File: src/rtl/led_strip_driver.sv
// WS2812B LED strip driver: each start sends the NUM_LEDS x 24-bit GRB pixel buffer as one frame.
// Optional macro LED_BRIGHTNESS_EN adds input bright[7:0], which scales each channel when a pixel is loaded.
module led_strip_driver #(
  parameter int unsigned NUM_LEDS = 64,
  parameter int unsigned T0H_CYC  = 16,
  parameter int unsigned T0L_CYC  = 34,
  parameter int unsigned T1H_CYC  = 32,
  parameter int unsigned T1L_CYC  = 18,
  parameter int unsigned RES_CYC  = 2000,
  localparam int unsigned AW = (NUM_LEDS > 1) ? $clog2(NUM_LEDS) : 1
) (
  input  logic          clk,
  input  logic          reset,
  input  logic          wr_en,
  input  logic [AW-1:0] wr_addr,
  input  logic [23:0]   wr_data,
  input  logic          start,
`ifdef LED_BRIGHTNESS_EN
  input  logic [7:0]    bright,
`endif
  output logic          busy,
  output logic          done,
  output logic          dout
);

  localparam int unsigned MAX_H  = (T0H_CYC > T1H_CYC) ? T0H_CYC : T1H_CYC;
  localparam int unsigned MAX_L  = (T0L_CYC > T1L_CYC) ? T0L_CYC : T1L_CYC;
  localparam int unsigned MAX_HL = (MAX_H > MAX_L) ? MAX_H : MAX_L;
  localparam int unsigned MAX_T  = (MAX_HL > RES_CYC) ? MAX_HL : RES_CYC;
  localparam int unsigned CW     = $clog2(MAX_T + 1);

  typedef enum logic [1:0] {IDLE, HIGH, LOW, LATCH} state_t;

  state_t          state, state_n;
  logic [CW-1:0]   cnt, cnt_n;
  logic [23:0]     shift, shift_n;
  logic [4:0]      bit_idx, bit_n;
  logic [AW-1:0]   pix_idx, pix_n;
  logic            done_n;

  logic [23:0]     pix_mem [NUM_LEDS];
  logic [AW-1:0]   rd_addr;
  logic [23:0]     rd_pix;
  logic [23:0]     load_pix;
  logic            hi_last;
  logic            lo_last;
  logic            last_pix;

  // Pixel buffer: never reset, out-of-range addresses dropped, reset blocks writes
  always_ff @(posedge clk) begin
    if (!reset && wr_en && (32'(wr_addr) < NUM_LEDS)) begin
      pix_mem[wr_addr] <= wr_data;
    end
  end

  // Single read port: pixel 0 while idle, otherwise the pixel that follows the one on the wire
  assign last_pix = (pix_idx == AW'(NUM_LEDS - 1));
  assign rd_addr  = ((state == IDLE) || last_pix) ? '0 : pix_idx + AW'(1);
  assign rd_pix   = pix_mem[rd_addr];

`ifdef LED_BRIGHTNESS_EN
  function automatic logic [7:0] scale_ch(input logic [7:0] c, input logic [7:0] b);
    return 8'((16'(c) * (16'(b) + 16'd1)) >> 8);
  endfunction

  assign load_pix = {scale_ch(rd_pix[23:16], bright),
                     scale_ch(rd_pix[15:8],  bright),
                     scale_ch(rd_pix[7:0],   bright)};
`else
  assign load_pix = rd_pix;
`endif

  // The bit on the wire is always shift[23]; it selects the high and low times
  assign hi_last = (cnt == (shift[23] ? CW'(T1H_CYC - 1) : CW'(T0H_CYC - 1)));
  assign lo_last = (cnt == (shift[23] ? CW'(T1L_CYC - 1) : CW'(T0L_CYC - 1)));

  // State and datapath registers; outputs are decoded from the next state
  always_ff @(posedge clk) begin
    if (reset) begin
      state   <= IDLE;
      cnt     <= '0;
      shift   <= '0;
      bit_idx <= '0;
      pix_idx <= '0;
      busy    <= 1'b0;
      done    <= 1'b0;
      dout    <= 1'b0;
    end else begin
      state   <= state_n;
      cnt     <= cnt_n;
      shift   <= shift_n;
      bit_idx <= bit_n;
      pix_idx <= pix_n;
      busy    <= (state_n != IDLE);
      done    <= done_n;
      dout    <= (state_n == HIGH);
    end
  end

  // Next-state: bit timing, bit/pixel sequencing and the latch gap
  always_comb begin
    state_n = state;
    cnt_n   = cnt;
    shift_n = shift;
    bit_n   = bit_idx;
    pix_n   = pix_idx;
    done_n  = 1'b0;
    case (state)
      IDLE: begin
        if (start) begin
          state_n = HIGH;
          cnt_n   = '0;
          shift_n = load_pix;
          bit_n   = 5'd23;
          pix_n   = '0;
        end
      end
      HIGH: begin
        if (hi_last) begin
          state_n = LOW;
          cnt_n   = '0;
        end else begin
          cnt_n = cnt + CW'(1);
        end
      end
      LOW: begin
        if (lo_last) begin
          cnt_n   = '0;
          state_n = HIGH;
          if (bit_idx != 5'd0) begin
            shift_n = {shift[22:0], 1'b0};
            bit_n   = bit_idx - 5'd1;
          end else if (last_pix) begin
            state_n = LATCH;
          end else begin
            // Next pixel is sampled here, so later buffer writes wait for the next frame
            shift_n = load_pix;
            bit_n   = 5'd23;
            pix_n   = pix_idx + AW'(1);
          end
        end else begin
          cnt_n = cnt + CW'(1);
        end
      end
      LATCH: begin
        if (cnt == CW'(RES_CYC - 1)) begin
          state_n = IDLE;
          cnt_n   = '0;
          done_n  = 1'b1;
        end else begin
          cnt_n = cnt + CW'(1);
        end
      end
      default: state_n = IDLE;
    endcase
  end

endmodule

File: config.mk
export PLATFORM = asap7
export DESIGN_NAME = led_strip_driver
export DESIGN_NICKNAME = d
export VERILOG_FILES = /design/src/rtl/led_strip_driver.sv
export SDC_FILE = /design/constraint.sdc
export NUM_CORES = 2
export LEC_CHECK = 0
export BUFFER_PORTS_ARGS = -buffer_cell BUFx4_ASAP7_75t_R
export CORE_MARGIN = 2
export CORE_UTILIZATION = 28
export CORNER = BC
export DETAILED_ROUTE_END_ITERATION = 16
export HOLD_SLACK_MARGIN = 5.0
export PLACE_DENSITY = 0.46
export SLEW_MARGIN = 20
export SYNTH_ARGS = -nofsm -noshare
export SYNTH_HDL_FRONTEND = slang
export SYNTH_SLANG_ARGS = --single-unit
File: constraint.sdc
# times in ps, capacitances in fF
create_clock -name clk -period 850 [get_ports clk]
set_clock_uncertainty 5 [all_clocks]
set_input_delay 0 -clock clk [delete_from_list [all_inputs] [get_ports clk]]
set_output_delay 0 -clock clk [all_outputs]
set_load 3 [all_outputs]
* Word-level counts from Yosys, hierarchy flattened *
Memory sizes are Yosys's and may differ from the RTL's.
Index checks and enable logic that the tools add are counted.

cells by class
  reductions and logical operators = 10
  $add $sub $neg = 3
  eq/ne operators = 13
  mux-type cells = 33
  bitwise logic cells = 1

operators with widths
  operator               count
  $mux 24                4
  $pmux 24 s2            1
  $mux 11                4
  $pmux 11 s4            1
  $mux 6                 6
  $mux 5                 5
  $mux 2                 6
  $pmux 6 s2             1
  $add 11x1->11 const B  1
  $eq 11x11->1 const B   1
  $eq 11x5->1            1
  $eq 11x6->1            1
  $pmux 5 s2             1
  $ne 2x2->1 const B     4
  $pmux 2 s4             1
  $add 6x1->6 const B    1
  $eq 6x6->1 const B     1
  $reduce_and 5->1       1
  $reduce_bool 5->1      1
  $sub 5x1->5 const B    1
  $eq 2x1->1 const B     2
  $eq 2x2->1 const B     2
  $reduce_and 4->1       1
  $reduce_bool 2->1      2
  other kinds (8)        10

word-level totals
  output and inout port bits = 3
  flip-flop bits (word level) = 51
  word-level logic and storage cells = 69
  input bits = 34
  bits in writable memories = 1,536
  memories = 1

memory list
  name     depth  width  read ports  clocked after Yosys merged registers in  write ports  line  source
  pix_mem  64     24     1           0                                        1            41    logic [23:0] pix_mem [NUM_LEDS];

* Depth between registers and ports, before layout *
An unclocked memory read counts as a cell.

  word-level depth = 8
  depth in mapped cells = 12
  depth with buffers taken out = 8

* Worst setup path after synthesis *
No wires, ideal clock.

  kind = register to register
  start point = reg state[1]
  end point = reg shift[0]
  library setup time = 15.3 ps
  arrival time = 269.9 ps
  stages on the path, launching flop included = 11
  slack = 559.8 ps
  required time = 829.7 ps
  path buffers = 2
  period minus slack after synthesis = 290.2 ps
  path through = DFFHQNx1 -> NAND2x1 -> NAND3x1 -> BUFx3 -> BUFx2 -> AO21x1 -> AO21x1 -> AO32x1 -> OA211x2 -> OR5x1 -> NAND2x1

on the way
  cells in the longest elaborated chain, start to end = 8
  elaborated cells on any way between the ends = 15
  classes of those cells = eq/ne (4); mux (6); reduce/logical (4); memory (1)

ends and longest elaborated chain
  item                    line     source
  from (decl)             34       state_t state, state_n;
  from (signal assigned)  89       state <= state_n;
  $logic_not 2->1         58, 108
  $logic_or 1x1->1        58       assign rd_addr = ((state == IDLE) || last_pix) ? '0 : pix_idx + AW'(1);
  $mux 6                  58
  $mem_v2 64x24           --
  $mux 24                 133      end else if (last_pix) begin
  $mux 24                 130      if (bit_idx != 5'd0) begin
  $mux 24                 127      if (lo_last) begin
  $pmux 24 s2             108      case (state)
  to (signal assigned)    91       shift <= shift_n;
  to (decl)               36       logic [23:0] shift, shift_n;

Several ways; a longest one is shown, not always the timed one. The select of a mux whose other input is x is not followed.
A chain may end at the register's enable or synchronous reset.

* Worst setup path after layout *
  start point = reg pix_idx[0]
  end point = reg shift[12]

on the way
  cells in the longest elaborated chain, start to end = 8
  elaborated cells on any way between the ends = 12
  classes of those cells = add/sub (1); eq/ne (2); mux (6); reduce/logical (2); memory (1)

ends and longest elaborated chain
  item                                                   line  source
  from (decl)                                            38    logic [AW-1:0] pix_idx, pix_n;
  from (signal assigned)                                 93    pix_idx <= pix_n;
  branches (longest 8 deep; another with $mem_v2 64x24)  --

Several ways; the timed one is not identified. The select of a mux whose other input is x is not followed.

==> flow_metrics.env <==
export IMPL_outcome="finished, final reports clean"
export IMPL_clk_pin_slew_worst_paths_ps=18
export IMPL_cts_hold_buf=227
export IMPL_max_freq_mhz=1793
export IMPL_arrival_ps=623
export IMPL_ys_warnings_count=1
export IMPL_max_stage_delay_ps=80
export IMPL_yosysMostFrequentCell="AO21x1"
export IMPL_post_route_min_period_ps=557.7
export IMPL_antenna_cells=0
export IMPL_period_share_pct=65.61
export IMPL_avgSynthCellArea_sq_um=0.1339
export IMPL_start_kind="flop"
export IMPL_cts_setup_buffers=0
export IMPL_initial_utilization_pct=28.10
export IMPL_finalSetupViolCount=0
export IMPL_drcViolationCount=0
export IMPL_dr_wl_m3_mm=14.66
export IMPL_rows=222
export IMPL_synth_fa_ha_area_share_pct=0
export IMPL_fin_setup_tns_ps=0
export IMPL_cap_violations=0
export IMPL_grt_pass1_wl_mm=41.72
export IMPL_io_buffers=36
export IMPL_synthArstFlopShare_pct=0
export IMPL_dr_pass1_iters=5
export IMPL_ys_ff_latch=1587
export IMPL_wl_m2_mm=12.89
export IMPL_postSynthCellCount=7555
export IMPL_ys_seq_area_share_pct=45.76
export IMPL_core_area_sq_um=3599
export IMPL_design_area_sq_um=1060
export IMPL_min_path_cells=7
export IMPL_synth_comb_area_leader="compound AO/OA/AOI/OAI gates"
export IMPL_first_iter_violations=1866
export IMPL_yosys_area_share_simple_pct=18.93
export IMPL_hold_start="wr_data[17]"
export IMPL_drive_above_1_share_pct=18.21
export IMPL_cpLargestDelayFamily="buffers and inverters"
export IMPL_synth_distinct_cells=34
export IMPL_powerDensity_nw_per_um2=7099
export IMPL_cpMaxStageDelayCell="DFFHQNx2"
export IMPL_cts_buffers_inserted=88
export IMPL_ff2ff_setup_slack_ps=292
export IMPL_rr_worst_depth=9
export IMPL_grt_max_degree=116
export IMPL_die_y_microns=64.10
export IMPL_crit_chain="BUFx3 > AND2x6 > BUFx6f > AO22x1 > OA21x2 > OA222x2 > AND3x1 > OR4x1 > OAI22x1"
export IMPL_max_slew_margin_rel_pct=17.97
export IMPL_hold_path_class="in2reg"
export IMPL_die_width_microns=64.10
export IMPL_vias=70590
export IMPL_synth_area_leader_cell="DFFHQNx1"
export IMPL_post_dp_hpwl_mm=16.98
export IMPL_insertion_delay_ps=91
export IMPL_dieArea_sq_um=4109
export IMPL_cts_htree_levels=3
export IMPL_syn_area_sq_um=1011
export IMPL_postRouteAntennaNets=0
export IMPL_wl_per_cell_microns=3.797
export IMPL_end_kind="flop"
export IMPL_p_leak_nw=674.0
export IMPL_viasPerCell=8.849
export IMPL_ys_top_cells_by_area="DFFHQNx1 (46%), AO21x1 (18%), NOR2x1 (13%)"
export IMPL_track_usage_pct=8.418
export IMPL_synth_xor_area_share_pct=0.1110
export IMPL_reg2reg_from="pix_idx[0]$_SDFFE_PP0P_"
export IMPL_synth_nets=7589
export IMPL_grt_pass1_vias=59960
export IMPL_wl_m4_mm=2.293
export IMPL_ir_drop_mv=2.858
export IMPL_area_delta_synth_final_pct=4.778
export IMPL_crit_fanout=115
export IMPL_required_ps=915
export IMPL_grt_overflow=0
export IMPL_grt_setup_unrepaired="no"
export IMPL_place_inst=7561
export IMPL_hold_viol=0
export IMPL_synth_common_cells="AO21x1 (2117), DFFHQNx1 (1587), NOR2x1 (1545), BUFx2 (800), AND2x2 (311)"
export IMPL_cts_root_buf="BUFx16f"
export IMPL_cts_tree="built"
export IMPL_tightestPinTransition_ps=262.5
export IMPL_synthFlopType="DFFHQNx1"
export IMPL_crit_type="reg2reg"
export IMPL_gp_routability_congestion=0.5572
export IMPL_synth_top_area_share_pct=45.76
export IMPL_cp_num_cells=9
export IMPL_final_util_pct=29.44
export IMPL_slew_violations=0
export IMPL_synth_compound_area_share_pct=29.17
export IMPL_layout_nets=7274
export IMPL_cts_sinks=1587
export IMPL_whs_endpoint="pix_mem[58][17]$_DFFE_PP_"
export IMPL_final_cells=7977
export IMPL_r2r_end="shift[12]$_SDFFE_PP0P_"
export IMPL_placed_area_sq_um=986.0
export IMPL_path_buf_inv=2
export IMPL_pin_count=37
export IMPL_cts_path_max_buffers=3
export IMPL_wl_mm=30.29
## layer usage
layer | part of all wire [%] | GRT usage, %
M7 | 0 | 0
M6 | 0 | 0
M5 | 1.5 | 0.9613
M4 | 7.6 | 1.685
M3 | 48 | 17.48
M2 | 43 | 20.51
## worst max path at each step
stage,from,to,slack [ps]
after floorplan,state[1]$_SDFF_PP0_,shift[0]$_SDFFE_PP0P_,560
after global placement,pix_idx[0]$_SDFFE_PP0P_,shift[1]$_SDFFE_PP0P_,377
after detailed placement,pix_idx[0]$_SDFFE_PP0P_,shift[14]$_SDFFE_PP0P_,359
after CTS,pix_idx[0]$_SDFFE_PP0P_,shift[14]$_SDFFE_PP0P_,344
after global routing,pix_idx[0]$_SDFFE_PP0P_,shift[20]$_SDFFE_PP0P_,288
final,pix_idx[0]$_SDFFE_PP0P_,shift[12]$_SDFFE_PP0P_,292
## layout by cell type, fill, tap and decap left out, types with 2 or more instances in the layout
cell,synthesis,routed
AND5x1,2,2
BUFx12,0,18
AO221x1,285,285
NAND2x1,27,26
INVx5,0,4
OA22x2,56,56
AO33x2,44,44
OAI21x1,3,3
BUFx6f,4,12
OR3x2,1,3
OAI22x1,24,24
BUFx24,0,93
BUFx16f,0,18
AO21x1,2117,2116
AO32x1,14,14
XNOR2x2,4,4
BUFx8,0,2
AO22x1,63,63
AND2x2,311,310
AND4x1,33,33
DFFHQNx1,1587,1586
AOI211x1,2,2
OR2x2,9,9
OR4x1,21,21
INVx1,28,27
BUFx3,9,104
BUFx2,800,250
AND3x1,112,111
BUFx4,0,36
OR3x1,112,110
XOR2x2,3,3
AOI21x1,7,7
INVx3,0,8
OA211x2,100,100
INVx8,0,2
BUFx4f,1,19
NOR2x1,1545,1545
OA21x2,174,174
OA222x2,52,52
OR5x1,3,3
## registers in the layout, indices dropped and copies added (netlist names), 2 cells and up
name / flops
pix_mem: 1536
cnt: 11
state: 2
pix_idx: 6
shift: 24
bit_idx: 5
## area by class of cell
type	instances	area, sq um
inverter	28	1.254
tap	668	19.48
clock buffer	144	47.88
clock inverter	15	1.939
sequential	1587	462.8
multi-input combinational	5126	488.0
timing repair buffer	409	38.35
fill	15270	2540
## stage by stage
| stage | worst slack (ps) | hold WS, ps | total power, W |
|---|---|---|---|
| after floorplan | 559.8 | 6.595 | 0.004714 |
| after global placement | 377.2 | 12.47 | 0.004819 |
| after detailed placement | 359.2 | 12.41 | 0.004822 |
| after CTS | 344.2 | 5.054 | 0.007541 |
| after global routing | 287.9 | 9.898 | 0.007689 |
| final | 292.3 | 19.07 | 0.007523 |
## kinds of logic (layout without fill, tap and decap cells)
family / count (synthesis) / in the layout
compound gates: 2942 / 2942
simple gates: 2177 / 2177
flops: 1587 / 1587
buf+inv: 842 / 596
xor+xnor: 7 / 7
## power breakdown
part	total [W]	switching (W)	leakage (nW)	internal (W)
clock network	0.00275	0.00107	49.9	0.00168
registers	0.00371	0.000269	214	0.00344
logic	0.00107	0.000433	410	0.000633
total	0.00752	0.00177	674	0.00575
## worst reg2reg max path: cells and delay by family, from the launching register on
kind	cells	stage delay (ps)
buffers and inverters	2	185
AO/OA/AOI/OAI	4	155
AND/OR/NAND/NOR	3	115
flip-flops	1	80
No activity file was read; power rests on OpenSTA's default activity.
